**config.mk**
```make
export PLATFORM = asap7
export DESIGN_NAME = alu_exec_unit
export DESIGN_NICKNAME = d
export VERILOG_FILES = /design/src/rtl/alu_exec_unit.sv
export SDC_FILE = /design/constraint.sdc
export NUM_CORES = 1
export LEC_CHECK = 0
export BUFFER_PORTS_ARGS = -buffer_cell BUFx2_ASAP7_75t_R
export CAP_MARGIN = 20
export CORE_ASPECT_RATIO = 0.8
export CORE_MARGIN = 2
export CORE_UTILIZATION = 45
export CORNER = TC
export CTS_CLUSTER_SIZE = 30
export DETAILED_ROUTE_END_ITERATION = 8
export HOLD_SLACK_MARGIN = 3.0
export PLACE_DENSITY = 0.7
export SYNTH_ARGS = -nofsm -noshare
export SYNTH_HDL_FRONTEND = slang
export SYNTH_SLANG_ARGS = --single-unit
export TNS_END_PERCENT = 50
```
**constraint.sdc**
```tcl
# times in ps, capacitances in fF
create_clock -name clk -period 870 [get_ports clk]
set_input_delay 174 -clock clk [delete_from_list [all_inputs] [get_ports clk]]
set_output_delay 174 -clock clk [all_outputs]
set_load 2 [all_outputs]
```
**src/rtl/alu_exec_unit.sv**
```systemverilog
// alu_exec_unit: EX-stage ALU with MIPS-style ALU_OP/funct decode, iterative unsigned
// multiply/divide into HI/LO, and a registered result behind a valid/ready handshake.
// Ports:
//   clk, reset            rising-edge clock, asynchronous active-high reset
//   in_valid / in_ready   operand handshake; ALU_OP, In (funct), a, b captured on accept
//   out_valid / out_ready result handshake; result, zero, overflow, illegal held until taken
//   hi, lo                architectural HI/LO registers
module alu_exec_unit #(
  parameter int unsigned WIDTH = 32
) (
  input  logic             clk,
  input  logic             reset,
  input  logic             in_valid,
  output logic             in_ready,
  input  logic [1:0]       ALU_OP,
  input  logic [5:0]       In,
  input  logic [WIDTH-1:0] a,
  input  logic [WIDTH-1:0] b,
  output logic             out_valid,
  input  logic             out_ready,
  output logic [WIDTH-1:0] result,
  output logic             zero,
  output logic             overflow,
  output logic             illegal,
  output logic [WIDTH-1:0] hi,
  output logic [WIDTH-1:0] lo
);

  localparam int unsigned CntW = $clog2(WIDTH) + 1;

  localparam logic [5:0] FnAdd   = 6'b100000;
  localparam logic [5:0] FnSub   = 6'b100010;
  localparam logic [5:0] FnAnd   = 6'b100100;
  localparam logic [5:0] FnOr    = 6'b100101;
  localparam logic [5:0] FnXor   = 6'b100110;
  localparam logic [5:0] FnNor   = 6'b100111;
  localparam logic [5:0] FnSlt   = 6'b101010;
  localparam logic [5:0] FnMfhi  = 6'b010000;
  localparam logic [5:0] FnMflo  = 6'b010010;
  localparam logic [5:0] FnMultu = 6'b011001;
  localparam logic [5:0] FnDivu  = 6'b011011;

  typedef enum logic [1:0] {StIdle, StMul, StDiv} state_e;
  typedef enum logic [1:0] {KindAlu, KindMul, KindDiv, KindDivZero} kind_e;

  state_e             r_state, w_state_nxt;
  logic [CntW-1:0]    r_cnt, w_cnt_nxt;
  logic [WIDTH-1:0]   r_work_hi, w_work_hi_nxt;  // mul: upper accumulator; div: remainder
  logic [WIDTH-1:0]   r_work_lo, w_work_lo_nxt;  // mul: multiplier/low product; div: quotient
  logic [WIDTH-1:0]   r_opnd, w_opnd_nxt;        // mul: multiplicand; div: divisor
  logic [WIDTH-1:0]   r_result, w_result_nxt;
  logic [WIDTH-1:0]   r_hi, w_hi_nxt;
  logic [WIDTH-1:0]   r_lo, w_lo_nxt;
  logic               r_out_valid, w_out_valid_nxt;
  logic               r_zero, w_zero_nxt;
  logic               r_ovf, w_ovf_nxt;
  logic               r_ill, w_ill_nxt;

  logic               w_slot_free, w_accept, w_iter_done;
  logic [WIDTH-1:0]   w_sum, w_diff, w_alu_res;
  logic               w_add_ovf, w_sub_ovf, w_alu_ovf, w_alu_ill;
  kind_e              w_kind;
  logic [WIDTH:0]     w_mul_sum, w_div_shift;
  logic               w_div_ge;

  assign w_slot_free = !r_out_valid || out_ready;
  assign in_ready    = (r_state == StIdle) && w_slot_free;
  assign w_accept    = in_valid && in_ready;
  assign w_iter_done = (r_cnt == CntW'(WIDTH));

  assign w_sum     = a + b;
  assign w_diff    = a - b;
  assign w_add_ovf = (a[WIDTH-1] == b[WIDTH-1]) && (w_sum[WIDTH-1] != a[WIDTH-1]);
  assign w_sub_ovf = (a[WIDTH-1] != b[WIDTH-1]) && (w_diff[WIDTH-1] != a[WIDTH-1]);

  // Shift-add step: add multiplicand when the current multiplier bit is set, then shift
  // the {accumulator, multiplier} pair right; after WIDTH steps it holds the product.
  assign w_mul_sum = {1'b0, r_work_hi} + (r_work_lo[0] ? {1'b0, r_opnd} : '0);

  // Restoring divide step: bring down the next dividend bit and subtract if it fits.
  assign w_div_shift = {r_work_hi, r_work_lo[WIDTH-1]};
  assign w_div_ge    = (w_div_shift >= {1'b0, r_opnd});

  always_comb begin
    w_kind    = KindAlu;
    w_alu_res = '0;
    w_alu_ovf = 1'b0;
    w_alu_ill = 1'b0;
    unique case (ALU_OP)
      2'b00: begin w_alu_res = w_sum;  w_alu_ovf = w_add_ovf; end
      2'b01: begin w_alu_res = w_diff; w_alu_ovf = w_sub_ovf; end
      2'b10: begin
        case (In)
          FnAdd:   begin w_alu_res = w_sum;  w_alu_ovf = w_add_ovf; end
          FnSub:   begin w_alu_res = w_diff; w_alu_ovf = w_sub_ovf; end
          FnAnd:   w_alu_res = a & b;
          FnOr:    w_alu_res = a | b;
          FnXor:   w_alu_res = a ^ b;
          FnNor:   w_alu_res = ~(a | b);
          FnSlt:   w_alu_res = {{(WIDTH-1){1'b0}}, ($signed(a) < $signed(b))};
          FnMfhi:  w_alu_res = r_hi;
          FnMflo:  w_alu_res = r_lo;
          FnMultu: w_kind = KindMul;
          FnDivu:  w_kind = (b == '0) ? KindDivZero : KindDiv;
          default: w_alu_ill = 1'b1;
        endcase
      end
      default: w_alu_ill = 1'b1;
    endcase
  end

  always_comb begin
    w_state_nxt     = r_state;
    w_cnt_nxt       = r_cnt;
    w_work_hi_nxt   = r_work_hi;
    w_work_lo_nxt   = r_work_lo;
    w_opnd_nxt      = r_opnd;
    w_result_nxt    = r_result;
    w_hi_nxt        = r_hi;
    w_lo_nxt        = r_lo;
    w_zero_nxt      = r_zero;
    w_ovf_nxt       = r_ovf;
    w_ill_nxt       = r_ill;
    w_out_valid_nxt = r_out_valid && !out_ready;

    unique case (r_state)
      StIdle: begin
        if (w_accept) begin
          unique case (w_kind)
            KindAlu: begin
              w_result_nxt    = w_alu_res;
              w_zero_nxt      = (w_alu_res == '0);
              w_ovf_nxt       = w_alu_ovf;
              w_ill_nxt       = w_alu_ill;
              w_out_valid_nxt = 1'b1;
            end
            KindDivZero: begin
              w_result_nxt    = '1;
              w_lo_nxt        = '1;
              w_hi_nxt        = a;
              w_zero_nxt      = 1'b0;
              w_ovf_nxt       = 1'b0;
              w_ill_nxt       = 1'b0;
              w_out_valid_nxt = 1'b1;
            end
            KindMul: begin
              w_work_hi_nxt = '0;
              w_work_lo_nxt = b;
              w_opnd_nxt    = a;
              w_cnt_nxt     = '0;
              w_state_nxt   = StMul;
            end
            KindDiv: begin
              w_work_hi_nxt = '0;
              w_work_lo_nxt = a;
              w_opnd_nxt    = b;
              w_cnt_nxt     = '0;
              w_state_nxt   = StDiv;
            end
          endcase
        end
      end
      StMul, StDiv: begin
        if (!w_iter_done) begin
          w_cnt_nxt = r_cnt + 1'b1;
          if (r_state == StMul) begin
            w_work_hi_nxt = w_mul_sum[WIDTH:1];
            w_work_lo_nxt = {w_mul_sum[0], r_work_lo[WIDTH-1:1]};
          end else begin
            w_work_hi_nxt = w_div_ge ? WIDTH'(w_div_shift - {1'b0, r_opnd})
                                     : w_div_shift[WIDTH-1:0];
            w_work_lo_nxt = {r_work_lo[WIDTH-2:0], w_div_ge};
          end
        end else if (w_slot_free) begin
          // Commit only once the output slot is free so a held result is never overwritten.
          w_hi_nxt        = r_work_hi;
          w_lo_nxt        = r_work_lo;
          w_result_nxt    = r_work_lo;
          w_zero_nxt      = (r_work_lo == '0);
          w_ovf_nxt       = 1'b0;
          w_ill_nxt       = 1'b0;
          w_out_valid_nxt = 1'b1;
          w_state_nxt     = StIdle;
        end
      end
      default: w_state_nxt = StIdle;
    endcase
  end

  always_ff @(posedge clk or posedge reset) begin
    if (reset) begin
      r_state     <= StIdle;
      r_cnt       <= '0;
      r_work_hi   <= '0;
      r_work_lo   <= '0;
      r_opnd      <= '0;
      r_result    <= '0;
      r_hi        <= '0;
      r_lo        <= '0;
      r_out_valid <= 1'b0;
      r_zero      <= 1'b0;
      r_ovf       <= 1'b0;
      r_ill       <= 1'b0;
    end else begin
      r_state     <= w_state_nxt;
      r_cnt       <= w_cnt_nxt;
      r_work_hi   <= w_work_hi_nxt;
      r_work_lo   <= w_work_lo_nxt;
      r_opnd      <= w_opnd_nxt;
      r_result    <= w_result_nxt;
      r_hi        <= w_hi_nxt;
      r_lo        <= w_lo_nxt;
      r_out_valid <= w_out_valid_nxt;
      r_zero      <= w_zero_nxt;
      r_ovf       <= w_ovf_nxt;
      r_ill       <= w_ill_nxt;
    end
  end

  assign out_valid = r_out_valid;
  assign result    = r_result;
  assign zero      = r_zero;
  assign overflow  = r_ovf;
  assign illegal   = r_ill;
  assign hi        = r_hi;
  assign lo        = r_lo;

endmodule

```
**asap7_excerpts/config.mk**
```make
# Some lines of asap7/config.mk
# A value set with ?= is a default, which the design's own settings replace.
export DONT_USE_CELLS          = *x1p*_ASAP7* *xp*_ASAP7*
export DONT_USE_CELLS          += SDF* ICG*
export MIN_ROUTING_LAYER       ?= M2
export MIN_CLK_ROUTING_LAYER   ?= M4
export MAX_ROUTING_LAYER       ?= M7
```
**asap7_excerpts/tech.lef**
```lef
# Some lines of asap7/lef/asap7_tech_1x_201209.lef
LAYER M1
  TYPE ROUTING ;
  DIRECTION VERTICAL ;
  PITCH 0.036 ;
  WIDTH 0.018 ;
END M1
LAYER M2
  TYPE ROUTING ;
  DIRECTION HORIZONTAL ;
  WIDTH 0.018 ;
  PITCH 0.045 0.036 ;
END M2
LAYER M3
  TYPE ROUTING ;
  DIRECTION VERTICAL ;
  PITCH 0.036 ;
  WIDTH 0.018 ;
END M3
LAYER M4
  TYPE ROUTING ;
  DIRECTION HORIZONTAL ;
  PITCH 0.048 ;
  WIDTH 0.024 ;
END M4
LAYER M5
  TYPE ROUTING ;
  DIRECTION VERTICAL ;
  PITCH 0.048 ;
  WIDTH 0.024 ;
END M5
LAYER M6
  TYPE ROUTING ;
  DIRECTION HORIZONTAL ;
  PITCH 0.064 ;
  WIDTH 0.032 ;
END M6
LAYER M7
  TYPE ROUTING ;
  DIRECTION VERTICAL ;
  PITCH 0.064 ;
  WIDTH 0.032 ;
  TYPE ROUTING ;
  DIRECTION VERTICAL ;
END M7
# Some lines of asap7/lef/asap7sc7p5t_28_R_1x_220121a.lef
SITE asap7sc7p5t
  CLASS CORE ;
  SIZE 0.054 BY 0.270 ;
END asap7sc7p5t
```
**asap7_excerpts/setRC.tcl**
```tcl
# Some lines of asap7/setRC.tcl
# Resistance in kohm and capacitance in fF, per um of wire. Final timing uses extracted values instead.
set_layer_rc -layer M2 -resistance 4.62311E-02 -capacitance 1.84542E-01
set_layer_rc -layer M3 -resistance 3.63251E-02 -capacitance 1.53955E-01
set_layer_rc -layer M4 -resistance 2.03083E-02 -capacitance 1.89434E-01
set_layer_rc -layer M5 -resistance 1.93005E-02 -capacitance 1.71593E-01
set_layer_rc -layer M6 -resistance 1.18619E-02 -capacitance 1.76146E-01
set_layer_rc -layer M7 -resistance 1.25311E-02 -capacitance 1.47030E-01
set_wire_rc -signal -resistance 3.23151E-02 -capacitance 1.73323E-01
set_wire_rc -clock -resistance 5.13971E-02 -capacitance 1.44549E-01
```
**asap7_excerpts/cells.lib**
```liberty
/* Excerpt of the cell library that the flow read, with its values unchanged. Cells: for some kinds
   of gate, the type with the most total area after synthesis (run 1). Some cells of the worst setup
   path after layout (run 1) are included. Some of that path's arcs have their delay table, in full.
   Where several tables fit an arc's edges, the slowest sets its delay; tables that set no delay on
   this path are left out. Units and nominal conditions, the same in each file, are given once.
   Everything else is left out. */
/* asap7/lib/NLDM/asap7sc7p5t_AO_RVT_TT_nldm_211120.lib.gz */
library (asap7sc7p5t_AO_RVT_TT_nldm_211120) {
  delay_model : table_lookup;
  capacitive_load_unit (1,ff);
  leakage_power_unit : "1pW";
  time_unit : "1ps";
  voltage_unit : "1V";
  nom_temperature : 25;
  nom_voltage : 0.7;
  operating_conditions (PVT_0P7V_25C) {
    process : 1;
    temperature : 25;
    voltage : 0.7;
  }
  cell (AO21x1_ASAP7_75t_R) {
    area : 0.08748;
    leakage_power () {
      value : 121.333;
    }
    pin (Y) {
      direction : output;
      function : "(A1 * A2) + (B)";
    }
    pin (A1) {
      direction : input;
      capacitance : 0.556025;
    }
    pin (A2) {
      direction : input;
      capacitance : 0.57002;
    }
    pin (B) {
      direction : input;
      capacitance : 0.570737;
    }
  }
}
/* asap7/lib/NLDM/asap7sc7p5t_INVBUF_RVT_TT_nldm_220122.lib.gz */
library (asap7sc7p5t_INVBUF_RVT_TT_nldm_211120) {
  lu_table_template (delay_template_7x7_x1) {
    variable_1 : input_net_transition;
    variable_2 : total_output_net_capacitance;
  }
  cell (INVx1_ASAP7_75t_R) {
    area : 0.04374;
    pin (Y) {
      direction : output;
      function : "!A";
      timing () {
        related_pin : "A";
        timing_sense : negative_unate;
        timing_type : combinational;
        cell_fall (delay_template_7x7_x1) {
          index_1 ("5, 10, 20, 40, 80, 160, 320");
          index_2 ("0.72, 1.44, 2.88, 5.76, 11.52, 23.04, 46.08");
          values ( \
            "6.00518, 8.39622, 13.0781, 22.4237, 41.1426, 78.379, 153.031", \
            "7.71302, 10.1596, 14.8368, 24.1492, 42.761, 80.0613, 154.617", \
            "10.1061, 13.3743, 18.4017, 27.697, 46.399, 83.5346, 158.105", \
            "13.269, 17.8226, 24.5832, 35.049, 53.655, 90.7296, 165.181", \
            "17.3575, 23.7179, 33.1966, 47.1425, 68.0362, 105.158, 179.514", \
            "22.5185, 31.2389, 44.3655, 63.7283, 92.1292, 134.491, 208.906", \
            "28.6074, 40.4989, 58.5851, 85.3283, 124.678, 182.428, 267.697" \
          );
        }
      }
    }
    pin (A) {
      direction : input;
      capacitance : 0.619928;
    }
  }
}
/* asap7/lib/NLDM/asap7sc7p5t_OA_RVT_TT_nldm_211120.lib.gz */
library (asap7sc7p5t_OA_RVT_TT_nldm_211120) {
  lu_table_template (delay_template_7x7_x1) {
    variable_1 : input_net_transition;
    variable_2 : total_output_net_capacitance;
  }
  cell (OA22x2_ASAP7_75t_R) {
    area : 0.1458;
    pin (Y) {
      direction : output;
      function : "(A1 * B1) + (A1 * B2) + (A2 * B1) + (A2 * B2)";
      timing () {
        related_pin : "B1";
        timing_sense : positive_unate;
        timing_type : combinational;
        when : "(A1 * !A2 * !B2)";
        cell_rise (delay_template_7x7_x1) {
          index_1 ("5, 10, 20, 40, 80, 160, 320");
          index_2 ("1.44, 2.88, 5.76, 11.52, 23.04, 46.08, 92.16");
          values ( \
            "22.3746, 26.0762, 32.4719, 44.2607, 67.2001, 112.784, 203.782", \
            "23.6487, 27.34, 33.7613, 45.5418, 68.4733, 114.063, 205.055", \
            "26.0565, 29.7391, 36.119, 47.9088, 70.8584, 116.442, 207.442", \
            "30.3581, 34.0882, 40.4956, 52.3146, 75.2631, 120.856, 211.854", \
            "36.8375, 40.6608, 47.1681, 59.0766, 82.0774, 127.671, 218.676", \
            "45.7636, 49.794, 56.5006, 68.4431, 91.48, 137.237, 228.253", \
            "57.5227, 61.9523, 68.9921, 81.1542, 104.262, 149.854, 240.852" \
          );
        }
      }
    }
    pin (A1) {
      direction : input;
      capacitance : 0.547235;
    }
    pin (A2) {
      direction : input;
      capacitance : 0.585863;
    }
    pin (B1) {
      direction : input;
      capacitance : 0.500152;
    }
    pin (B2) {
      direction : input;
      capacitance : 0.554659;
    }
  }
}
/* asap7/lib/NLDM/asap7sc7p5t_SEQ_RVT_TT_nldm_220123.lib */
library (asap7sc7p5t_SEQ_RVT_TT_nldm_220123) {
  cell (DFFASRHQNx1_ASAP7_75t_R) {
    area : 0.37908;
    leakage_power () {
      value : 288.555;
    }
    pin (QN) {
      direction : output;
      function : "IQN";
    }
    pin (CLK) {
      direction : input;
      capacitance : 0.462899;
    }
    pin (D) {
      direction : input;
      capacitance : 0.561679;
    }
    pin (RESETN) {
      direction : input;
      capacitance : 0.73979;
    }
    pin (SETN) {
      direction : input;
      capacitance : 1.07945;
    }
    ff (IQN,IQNN) {
      clear : "!SETN";
      clocked_on : "CLK";
      next_state : "!D";
      preset : "!RESETN";
    }
  }
}
/* asap7/lib/NLDM/asap7sc7p5t_SIMPLE_RVT_TT_nldm_211120.lib.gz */
library (asap7sc7p5t_SIMPLE_RVT_TT_nldm_211120) {
  lu_table_template (delay_template_7x7_x1) {
    variable_1 : input_net_transition;
    variable_2 : total_output_net_capacitance;
  }
  cell (AND5x1_ASAP7_75t_R) {
    area : 0.11664;
    pin (Y) {
      direction : output;
      function : "(A * B * C * D * E)";
      timing () {
        related_pin : "E";
        timing_sense : positive_unate;
        timing_type : combinational;
        cell_fall (delay_template_7x7_x1) {
          index_1 ("5, 10, 20, 40, 80, 160, 320");
          index_2 ("5.76, 11.52, 23.04, 46.08, 92.16, 184.32, 368.64");
          values ( \
            "39.6368, 58.5411, 96.0378, 170.785, 320.1, 618.52, 1215.3", \
            "41.3717, 60.2932, 97.7713, 172.522, 321.797, 620.262, 1217.04", \
            "45.1237, 64.0465, 101.53, 176.279, 325.598, 624.021, 1220.8", \
            "52.0948, 71.025, 108.492, 183.223, 332.564, 630.988, 1227.75", \
            "63.3427, 82.2868, 119.781, 194.52, 343.865, 642.258, 1239.06", \
            "79.0176, 98.0081, 135.613, 210.321, 359.614, 658.077, 1254.83", \
            "100.798, 119.846, 157.386, 232.181, 381.497, 679.969, 1276.72" \
          );
        }
      }
    }
    pin (A) {
      direction : input;
      capacitance : 0.515454;
    }
    pin (B) {
      direction : input;
      capacitance : 0.467662;
    }
    pin (C) {
      direction : input;
      capacitance : 0.466734;
    }
    pin (D) {
      direction : input;
      capacitance : 0.468173;
    }
    pin (E) {
      direction : input;
      capacitance : 0.505024;
    }
  }
  cell (NAND2x1_ASAP7_75t_R) {
    area : 0.08748;
    leakage_power () {
      value : 91.2355;
    }
    pin (Y) {
      direction : output;
      function : "(!A) + (!B)";
    }
    pin (A) {
      direction : input;
      capacitance : 0.990183;
    }
    pin (B) {
      direction : input;
      capacitance : 0.990331;
    }
  }
  cell (XNOR2x2_ASAP7_75t_R) {
    area : 0.16038;
    leakage_power () {
      value : 236.537;
    }
    pin (Y) {
      direction : output;
      function : "(A * B) + (!A * !B)";
    }
    pin (A) {
      direction : input;
      capacitance : 0.972655;
    }
    pin (B) {
      direction : input;
      capacitance : 0.940348;
    }
  }
}
```
* Cells and area after synthesis (run 1), for the excerpt's cell types
Instances and area:
- DFFASRHQNx1 | count 204, area 77.332 um2
- XNOR2x2 | count 148, area 23.736 um2
- AO21x1 | count 221, area 19.333 um2
- NAND2x1 | count 219, area 19.158 um2
- INVx1 | count 263, area 11.504 um2
- AND5x1 | count 17, area 1.983 um2
- OA22x2 | count 7, area 1.021 um2
- types not in the excerpt (42) | count 1860, area 198.390 um2
- total | count 2939, area 352.457 um2

* Worst setup path after layout (run 1), arc by arc
Loads are pin plus wire capacitance. Wire resistance can move a delay away from a plain table lookup.
Start of the path: path kind input to register, arrival at the input port 174.0 ps
Arc by arc:
- BUFx2 | arc A->Y, transitions rise->rise, wire delay to the input 0.2 ps, input transition 0.5 ps, fanout 20, load 16.55 fF, cell delay 43.3 ps, output arrival 217.5 ps
- INVx1 | arc A->Y, transitions rise->fall, wire delay to the input 5.6 ps, input transition 84.1 ps, fanout 13, load 10.61 fF, cell delay 64.7 ps, output arrival 287.8 ps
- AND5x1 | arc E->Y, transitions fall->fall, wire delay to the input 1.7 ps, input transition 91.2 ps, fanout 11, load 10.06 fF, cell delay 78.8 ps, output arrival 368.3 ps
- NAND2x1 | arc B->Y, transitions fall->rise, wire delay to the input 1.7 ps, input transition 77.2 ps, fanout 8, load 8.77 fF, cell delay 66.0 ps, output arrival 436.0 ps
- AOI221x1 | arc B2->Y, transitions rise->fall, wire delay to the input 3.3 ps, input transition 94.0 ps, fanout 1, load 1.11 fF, cell delay 30.6 ps, output arrival 470.0 ps
- OAI21x1 | arc A2->Y, transitions fall->rise, wire delay to the input 0.1 ps, input transition 44.9 ps, fanout 2, load 1.54 fF, cell delay 22.6 ps, output arrival 492.6 ps
- AND5x1 | arc E->Y, transitions rise->rise, wire delay to the input 0.2 ps, input transition 40.9 ps, fanout 1, load 1.37 fF, cell delay 47.8 ps, output arrival 540.6 ps
- AND4x1 | arc C->Y, transitions rise->rise, wire delay to the input 0.2 ps, input transition 21.8 ps, fanout 1, load 1.75 fF, cell delay 37.8 ps, output arrival 578.7 ps
- AND5x1 | arc D->Y, transitions rise->rise, wire delay to the input 0.3 ps, input transition 23.8 ps, fanout 1, load 1.10 fF, cell delay 44.6 ps, output arrival 623.5 ps
- AND4x1 | arc B->Y, transitions rise->rise, wire delay to the input 0.2 ps, input transition 20.2 ps, fanout 1, load 2.13 fF, cell delay 38.6 ps, output arrival 662.2 ps
- AND5x1 | arc E->Y, transitions rise->rise, wire delay to the input 0.4 ps, input transition 27.3 ps, fanout 1, load 1.48 fF, cell delay 46.6 ps, output arrival 709.3 ps
- AND4x1 | arc C->Y, transitions rise->rise, wire delay to the input 0.2 ps, input transition 23.4 ps, fanout 1, load 0.56 fF, cell delay 31.6 ps, output arrival 741.0 ps
- OA22x2 | arc B1->Y, transitions rise->rise, wire delay to the input 0.0 ps, input transition 13.6 ps, fanout 1, load 0.74 fF, cell delay 22.7 ps, output arrival 763.8 ps
End of the path: arrival 763.9 ps, data required time 933.0 ps, slack 169.2 ps

==> results.cfg, run 1 <==
[clock_network]
cts.sinks = 204
clkTransAtPathRegs_ps = 18
cts_setup_buffers = 0
cts_resized = 0
holdBufCountCts = 0
clock_latency_ps = 86
cts_made_buffers = 14
h-tree-depth = 1
cts_buffer_depth = 3
cts_root_buf = BUFx8
cts_tree = done

[synth]
avgSynthCellArea_um2 = 0.120
yosys_warnings = 1
yosysSeqAreaShare_pct = 21.9
synth_cells = 2939
synth_area_um2 = 352
ys.flop_type = DFFASRHQNx1
synth-seq-cells = 204
synth_cell_types = 49
async_reset_ff_share_pct = 100

[final_layout]
n_antenna_cell = 0
design_area_um2 = 372
syn2layout_area_growth_pct = 5.43
nets = 3192
drive_gt1_share_pct = 34.5
stdcell_count = 3349

[sta]
tns_ps = 0
period_minus_slack_ps = 701
skew_ps = 7.94
tightest_slew_ps = 242
relSlewSlack_pct = 24.4
fmaxAchievable_ghz = 1.43
fin_crit_sh_pct = 80.6
rsz0062_at_grt = false
finalHoldViolations = 0
finalSetupViolCount = 0
slew_violations = 0

[worst_setup_path]
critPathSlowestCell = AND5x1
r2r-start = r_work_hi[13]
path_cells = BUFx2, INVx1, AND5x1, NAND2x1, AOI221x1, OAI21x1, AND5x1, AND4x1, AND5x1, AND4x1, AND5x1, AND4x1, OA22x2
required_ps = 933
cp_max_fo = 20
worst-path-buf-inv = 2
crit_path_start = In[1]
crit_top_cell = AND5x1
cp_top_family = simple AND/OR/NAND/NOR gates
critPathMaxStageDelay_ps = 79
critPathArrivalTime_ps = 764
start_kind = input pin
worstSetupEndpointType = flip-flop
worstSetupPathType = in -> reg

[power]
ir_drop_v = 0.00149
leakagePower_nw = 318
power_density_nw_per_um2 = 2680

[status]
status = complete, no violations

[job]
drv_cap = 0

[drt]
drtIter0Drc = 1174
viasPerCell = 9.44
m2_length_um = 3890
dr.pass1.iters = 6
m3_length_um = 5060
wl_per_cell_um = 3.56
remaining_drc_errors = 0
wl_m4_um = 2600
routed_wl_um = 11900
ant_nets = 0
vias = 31600

[global_routing]
grt_pass1_wl_um = 16700
grt_max_degree = 114
track_usage_pct = 13.3
overflow = 0
grt_pass1_vias = 25400

[placement]
gp_congestion = 0.714
numPlacedInstances = 3326
hpwl_um = 9420
portBuffers = 176
dpl_cell_area_um2 = 365

[die]
core_um2 = 775
initial_core_util_pct = 45.5
pin_count = 177
die_w_um = 35.3
chipHeight_um = 29.0
row_count = 92
dieArea_um2 = 1020

[min_path]
worstHoldStart = hi[6]
hold_path_class = reg -> reg
## power breakdown
part	total, mW	leakage (nW)	internal [mW]	switching (mW)
clock network	0.234	8.20	0.119	0.115
registers	0.298	38.3	0.259	0.0389
logic	0.463	271	0.221	0.242
## cell families after synthesis
| group | synth area share [%] |
|---|---|
| other cells | 0.0124 |
| compound gates | 31.0 |
| fa+ha+maj | 3.36 |
| buf+inv | 8.83 |
| flops | 21.9 |
| xor+xnor | 9.37 |
| simple gates | 25.5 |
## Yosys cell counts, drive strengths merged, types with 2 or more instances
cell type,instances,area (µm²)
INV,264,11.6
BUF,259,19.6
AO21,222,19.4
NAND2,219,19.2
DFFASRHQN,204,77.3
AND2,197,17.2
AOI21,160,18.7
AND3,157,13.7
XNOR2,148,23.7
OR3,124,10.8
OA21,116,11.8
OA211,112,13.1
MAJ,84,11.0
NOR2,84,7.35
AO32,74,8.63
OR2,73,6.39
AND4,72,7.36
AO221,67,9.77
XOR2,58,9.30
OAI21,43,5.02
AO22,26,3.44
OR4,22,2.25
AOI22,21,3.06
AOI221,19,3.88
AND5,18,2.27
OAI22,15,2.19
AO31,12,2.80
OR5,11,1.28
AOI211,10,1.75
OA222,7,1.22
OA22,7,1.02
AO222,6,1.05
NOR3,6,0.962
AO211,5,1.17
NAND3,5,0.933
FA,4,0.816
OA31,3,0.656
OA33,2,0.292
## final timing paths
kind	end	slack (ps)	cells past startpoint
max	zero	169	13
min	hi[6]	57	1
max reg2reg	r_work_hi[25]	261	12
min reg2reg	hi[6]	57	1
max in group asynchronous	r_work_hi[4]	566	4
min in group asynchronous	r_work_hi[30]	110	2
## stage by stage
step / total power, mW / util [%] / hold WS [ps] / worst slack [ps]
floorplan: 0.691 / - / 54.8 / 137
global placement: 0.756 / 47.1 / 57.1 / 126
detailed placement: 0.758 / 47.1 / 57.6 / 116
CTS: 0.986 / 47.9 / 57.1 / 201
global route: 1.02 / 47.9 / 57.7 / 172
finish: 0.995 / 47.9 / 56.8 / 169
## per-layer routing
metal | part of all wire (%) | up-vias | track usage (%)
M4 | 22 | 339 | 8.53
M3 | 42 | 3569 | 23.6
M2 | 33 | 17100 | 31.4
M6 | 0.56 | 0 | 0.567
M1 | - | 10600 | -
M7 | 0 | - | 0
M5 | 2.7 | 26 | 1.62
## registers in the layout, summed over array words and instances, names as in the netlist
| register | flops |
|---|---|
| hi | 32 |
| lo | 32 |
| r_opnd | 32 |
| r_work_hi | 32 |
| r_work_lo | 32 |
| result | 32 |
| r_cnt | 6 |
| r_state | 2 |
| illegal | 1 |
| out_valid | 1 |
| overflow | 1 |
| zero | 1 |
## worst reg2reg max path, delay by kind of cell, from the launching register on
family	cells	stage delay (ps)
and+or+nand+nor	9	411
DFF	1	91
AOI/OAI and AO/OA	2	50
buffers and inverters	1	51
## cell usage in the layout, fill, tap and decap left out, types with 7 or more instances in the layout
master       count
INVx1          262
AO21x1         221
NAND2x1        219
DFFASRHQNx1    204
TIEHIx1        204
AND2x2         197
BUFx2          176
AOI21x1        160
AND3x1         157
XNOR2x2        148
OR3x1          124
OA21x2         116
OA211x2        112
NOR2x1          84
MAJx2           84
AO32x1          74
OR2x2           73
AND4x1          71
AO221x1         66
XOR2x2          58
OAI21x1         43
BUFx3           29
AO22x1          24
OR4x1           22
AOI22x1         21
AOI221x1        19
AND5x1          17
OAI22x1         15
AO31x2          12
BUFx16f         12
OR5x1           11
AOI211x1        10
OA22x2           7
OA222x2          7
## area by class of cell
class                      count  area [µm²]
clock inverter                 5        1.41
tap                          231        6.74
sequential                   204        77.3
clock buffer                  17        4.72
tie                          204        8.92
multi-input combinational   2211         244
timing repair buffer         213        16.9
fill                        4152         404
inverter                     264        11.6
Note: power is estimated with default switching activity, not from simulation.
==> run 2: changes to the inputs <==
--- a/config.mk
+++ b/config.mk
@@ -5,6 +5,7 @@
 export SDC_FILE = /design/constraint.sdc
 export NUM_CORES = 1
 export LEC_CHECK = 0
+export ABC_AREA = 1
 export BUFFER_PORTS_ARGS = -buffer_cell BUFx2_ASAP7_75t_R
 export CAP_MARGIN = 20
 export CORE_ASPECT_RATIO = 0.8
==> constraint.sdc (replaced) <==
# times in ps, capacitances in fF
create_clock -name clk -period 702 [get_ports clk]
set_input_delay 140.4 -clock clk [delete_from_list [all_inputs] [get_ports clk]]
set_output_delay 140.4 -clock clk [all_outputs]
set_load 2 [all_outputs]
==> results.cfg, run 2 <==
[status]
status = complete, no violations

[worst_setup_path]
cp_max_fo = 34
critPathArrivalTime_ps = 645
required_ps = 771
r2r-start = r_state[1]
ff2ff_path_depth = 13
reg2reg_to = r_cnt[5]
rrSetupSlack_ps = 125
worstSetupPathType = reg -> reg
worstSetupEndpointType = flip-flop
start_kind = flip-flop

[sta]
rsz0062_at_grt = false
relSlewSlack_pct = 10.3
period_minus_slack_ps = 577
tns_ps = 0
fmaxAchievable_ghz = 1.73
slew_violations = 0
skew_ps = 9.71
fin_crit_sh_pct = 82.1
finalHoldViolations = 0
finalSetupViolCount = 0
tightest_slew_ps = 287

[drt]
vias = 31300
drtIter0Drc = 785
remaining_drc_errors = 0
viasPerCell = 8.54
routed_wl_um = 12200
ant_nets = 0
wl_per_cell_um = 3.32
dr.pass1.iters = 4

[power]
power_density_nw_per_um2 = 7980
ir_drop_v = 0.00322
leakagePower_nw = 277

[job]
drv_cap = 0

[synth]
synth_common_cells = AO21x1, INVx1, NOR2x1
synth_area_um2 = 356
ys.flop_type = DFFASRHQNx1
synth_cell_types = 46
synth_cells = 3164
async_reset_ff_share_pct = 100
avgSynthCellArea_um2 = 0.113
synth_area_leaders = DFFASRHQNx1, AO21x1, NOR2x1, OAI21x1, NAND2x1
yosys_warnings = 1
synth_top_area_share_pct = 21.7
yosysTopAreaCell = DFFASRHQNx1
synth-seq-cells = 204
yosysSeqAreaShare_pct = 21.7
synth.most_common_cell = AO21x1

[clock_network]
h-tree-depth = 1
cts_buffer_depth = 3
clkTransAtPathRegs_ps = 19
cts_tree = done
cts_root_buf = BUFx8
clock_latency_ps = 88
cts_resized = 0
holdBufCountCts = 0
cts_made_buffers = 14
cts_setup_buffers = 0
cts.sinks = 204

[die]
row_count = 92
dieArea_um2 = 1030
initial_core_util_pct = 45.7
pin_count = 177
die_w_um = 35.4
chipHeight_um = 29.2
core_um2 = 779

[final_layout]
seqCellArea_um2 = 77.3
n_antenna_cell = 0
multi_input_area_um2 = 243
fill_cells = 4180
nets = 3506
mostFrequentLayoutCells = AO21x1, INVx1, NOR2x1
layout_commonest_cell = AO21x1
drive_gt1_share_pct = 23.9
syn2layout_area_growth_pct = 6.64
stdcell_count = 3665

[global_routing]
overflow = 0
track_usage_pct = 13.4
grt_max_degree = 119
grt_pass1_vias = 25600
grt_pass1_wl_um = 16900

[min_path]
hold_path_depth = 1
hold_end = result[19]
hold_path_class = reg -> reg
worstHoldStart = result[19]

[placement]
numPlacedInstances = 3640
gp_congestion = 0.707
portBuffers = 176
hpwl_um = 9850
[run 2: critical path: stages, from the launching register on]
cell	delay, ps
DFFASRHQNx1	66
INVx1	30
NAND2x1	21
BUFx3	50
OA21x2	40
OA21x2	44
AND2x4	59
INVx3	63
OR3x1	52
NOR2x1	22
NAND2x1	18
NOR2x1	18
XOR2x2	31
NOR2x1	9
[run 2: metal layers]
| metal | GRT usage, % | vias up | routed length (µm) |
|---|---|---|---|
| M1 | - | 10900 | - |
| M2 | 32.4 | 16900 | 4080 |
| M3 | 22.4 | 3284 | 4880 |
| M4 | 9.38 | 261 | 2810 |
| M5 | 2.27 | 29 | 356 |
| M6 | 0.0817 | 2 | 28 |
| M7 | 0 | - | 1 |
[run 2: per-stage QoR]
step           hold WS (ps)  util [%]  cell area (µm²)  total power [mW]  setup WS, ps
4_1_cts                56.9      48.7              379              3.00           144
3_3_place_gp           57.2      47.9              374              2.71          84.6
3_5_place_dp           57.4      47.9              374              2.72          75.9
5_1_grt                58.7      48.7              380              3.12           107
6_report               57.0      48.7              380              3.03           125
2_1_floorplan          54.8         -              365              2.35          2.20
[run 2: cells by family after synthesis]
kind of cell	share of synthesized area [%]
flops	21.7
fa+ha+maj	0.377
simple gates	25.7
xor+xnor	5.41
other cells	0.0123
compound gates	36.8
buf+inv	9.99
[run 2: report_power, final]
group	internal, mW	switching (mW)
Clock	0.150	0.136
Sequential	0.537	0.134
Combinational	0.868	1.21
Total	1.55	1.48
[run 2: area by class of cell]
| cell class | count | area share [%] |
|---|---|---|
| tie | 204 | 2.35 |
| tap | 231 | 1.77 |
| multi-input combinational | 2320 | 64.0 |
| clock inverter | 3 | 0.131 |
| sequential | 204 | 20.4 |
| clock buffer | 21 | 1.32 |
| inverter | 469 | 5.61 |
| timing repair buffer | 213 | 4.42 |
[run 2: worst max path at each step]
| stage | from | endpoint | cells after the start |
|---|---|---|---|
| finish | r_state[1] | r_cnt[5] | 13 |
| global route | r_state[1] | r_cnt[5] | 13 |
| CTS | r_state[1] | r_cnt[5] | 13 |
| detailed placement | b[1] | r_cnt[5] | 17 |
| global placement | b[1] | r_cnt[5] | 17 |
| floorplan | reset | hi[0] | 1 |
==> run 3: changes to the inputs <==
--- a/config.mk
+++ b/config.mk
@@ -15,7 +15,7 @@
 export CTS_CLUSTER_SIZE = 30
 export DETAILED_ROUTE_END_ITERATION = 8
 export HOLD_SLACK_MARGIN = 3.0
-export PLACE_DENSITY = 0.7
+export PLACE_DENSITY = 0.73
 export SYNTH_ARGS = -nofsm -noshare
 export SYNTH_HDL_FRONTEND = slang
 export SYNTH_SLANG_ARGS = --single-unit
==> constraint.sdc (replaced) <==
# times in ps, capacitances in fF
create_clock -name clk -period 520 [get_ports clk]
set_input_delay 104 -clock clk [delete_from_list [all_inputs] [get_ports clk]]
set_output_delay 104 -clock clk [all_outputs]
set_load 2 [all_outputs]
==> results.cfg, run 3 (synthesized netlist as in run 2, its figures left out) <==
[sta]
slew_violations = 0
relSlewSlack_pct = 15.3
fmaxAchievable_ghz = 2.00
rsz0062_at_grt = false
fin_crit_sh_pct = 96.3
skew_ps = 10.2
finalSetupViolCount = 0
tightest_slew_ps = 271
tns_ps = 0
finalHoldViolations = 0
period_minus_slack_ps = 501

[drt]
remaining_drc_errors = 0
routed_wl_um = 12200
dr.pass1.iters = 5
vias = 32400
wl_per_cell_um = 3.25
drtIter0Drc = 735
viasPerCell = 8.60
ant_nets = 0

[global_routing]
track_usage_pct = 13.5
overflow = 0
grt_max_degree = 59
grt_pass1_vias = 26100
grt_pass1_wl_um = 17100

[worst_setup_path]
worstSetupEndpointType = flip-flop
crit_path_start = r_work_lo[0]
rrSetupSlack_ps = 19
critPathArrivalTime_ps = 566
start_kind = flip-flop
worstSetupPathType = reg -> reg
r2r-start = r_work_lo[0]
required_ps = 585
cp_max_fo = 14

[die]
pin_count = 177
die_w_um = 35.4
dieArea_um2 = 1030
initial_core_util_pct = 45.7
core_um2 = 779
chipHeight_um = 29.2
row_count = 92

[final_layout]
multi_input_area_um2 = 243
mostFrequentLayoutCells = AO21x1, INVx1, NOR2x1
syn2layout_area_growth_pct = 9.44
seqCellArea_um2 = 77.3
nets = 3609
design_area_um2 = 390
drive_gt1_share_pct = 26.1
layout_commonest_cell = AO21x1
fill_cells = 4288
n_antenna_cell = 0

[status]
status = complete, no violations

[power]
p_int_mw = 2.14
clkPwrFrac_pct = 9.7
pwr-share-seq_pct = 21.8
swShare_pct = 48.3
p_comb_share_pct = 68.5
ir_drop_v = 0.00529
power_density_nw_per_um2 = 10600
p_sw_mw = 2.00
leakagePower_nw = 293

[clock_network]
clkTransAtPathRegs_ps = 17
holdBufCountCts = 0
cts_tree = done
cts_made_buffers = 14
h-tree-depth = 1
cts_buffer_depth = 3
cts.sinks = 204
cts_root_buf = BUFx8
clock_latency_ps = 90
cts_setup_buffers = 0
cts_resized = 0

[placement]
dpl_cell_area_um2 = 384
portBuffers = 176
gp_congestion = 0.698
hpwl_um = 10000

[min_path]
hold_path_class = in -> async

[job]
drv_cap = 0
==> run 3: cell count changes in the layout (fill, tap and decap cells not counted), sizes merged <==
cell and change:
INV +2, BUF +102, CKINVDC -1
==> run 3: metrics by stage <==
stage / hold slack (ps) / setup slack [ps] / cells / power (mW) / utilization [%]
floorplan: 54.8 / 35.4 / 3367 / 3.16 / -
global placement: 57.1 / 4.01 / 3744 / 3.69 / 49.3
detailed placement: 57.1 / 0.333 / 3744 / 3.71 / 49.3
CTS: 24.4 / 35.8 / 3768 / 4.11 / 50.0
global route: 24.1 / 9.20 / 3768 / 4.26 / 50.0
finish: 27.7 / 19.5 / 3768 / 4.15 / 50.0
==> run 3: cell type report <==
class	count	area share, %
Clock buffer	20	1.34
Clock inverter	4	0.116
Inverter	469	5.48
Multi-Input combinational cell	2320	62.4
Sequential cell	204	19.9
Tap cell	231	1.73
Tie cell	204	2.29
Timing Repair Buffer	316	6.81
==> run 3: path summary, 6_finish.rpt <==
path,to,cells past startpoint
max in group asynchronous,r_work_lo[10],3
min in group clk,result[13],1
min reg2reg,result[13],1
min,r_work_hi[30],2
max reg2reg,r_work_hi[27],15
max,r_work_hi[27],15
==> run 3: critical path, stage by stage, from the launching register on <==
cell	delay [ps]
DFFASRHQNx1	67
INVx2	37
NAND2x1	37
FAx1	38
NAND2x1	28
AOI21x1	19
AOI21x1	26
OAI21x1	23
AO21x1	37
AO21x1	37
NAND2x1	19
OAI21x1	21
AOI21x1	25
XNOR2x2	30
NAND2x1	11
AOI21x1	16
==> run 3: power by group through the flow <==
stage	clock [mW]	combinational [mW]	sequential, mW
6_report	0.402	2.84	0.906
4_1_cts	0.400	2.80	0.903
3_5_place_dp	0	2.80	0.912
5_1_grt	0.416	2.93	0.914
3_3_place_gp	0	2.78	0.910
2_1_floorplan	0	2.29	0.874
==> run 3: metal layers <==
layer	routed length (µm)	vias to the layer above	track usage, %
M5	322	28	2.02
M4	2760	282	8.48
M3	5090	3588	23.7
M7	0	-	0
M2	3970	17400	31.9
M1	-	11100	-
M6	89	0	0.665
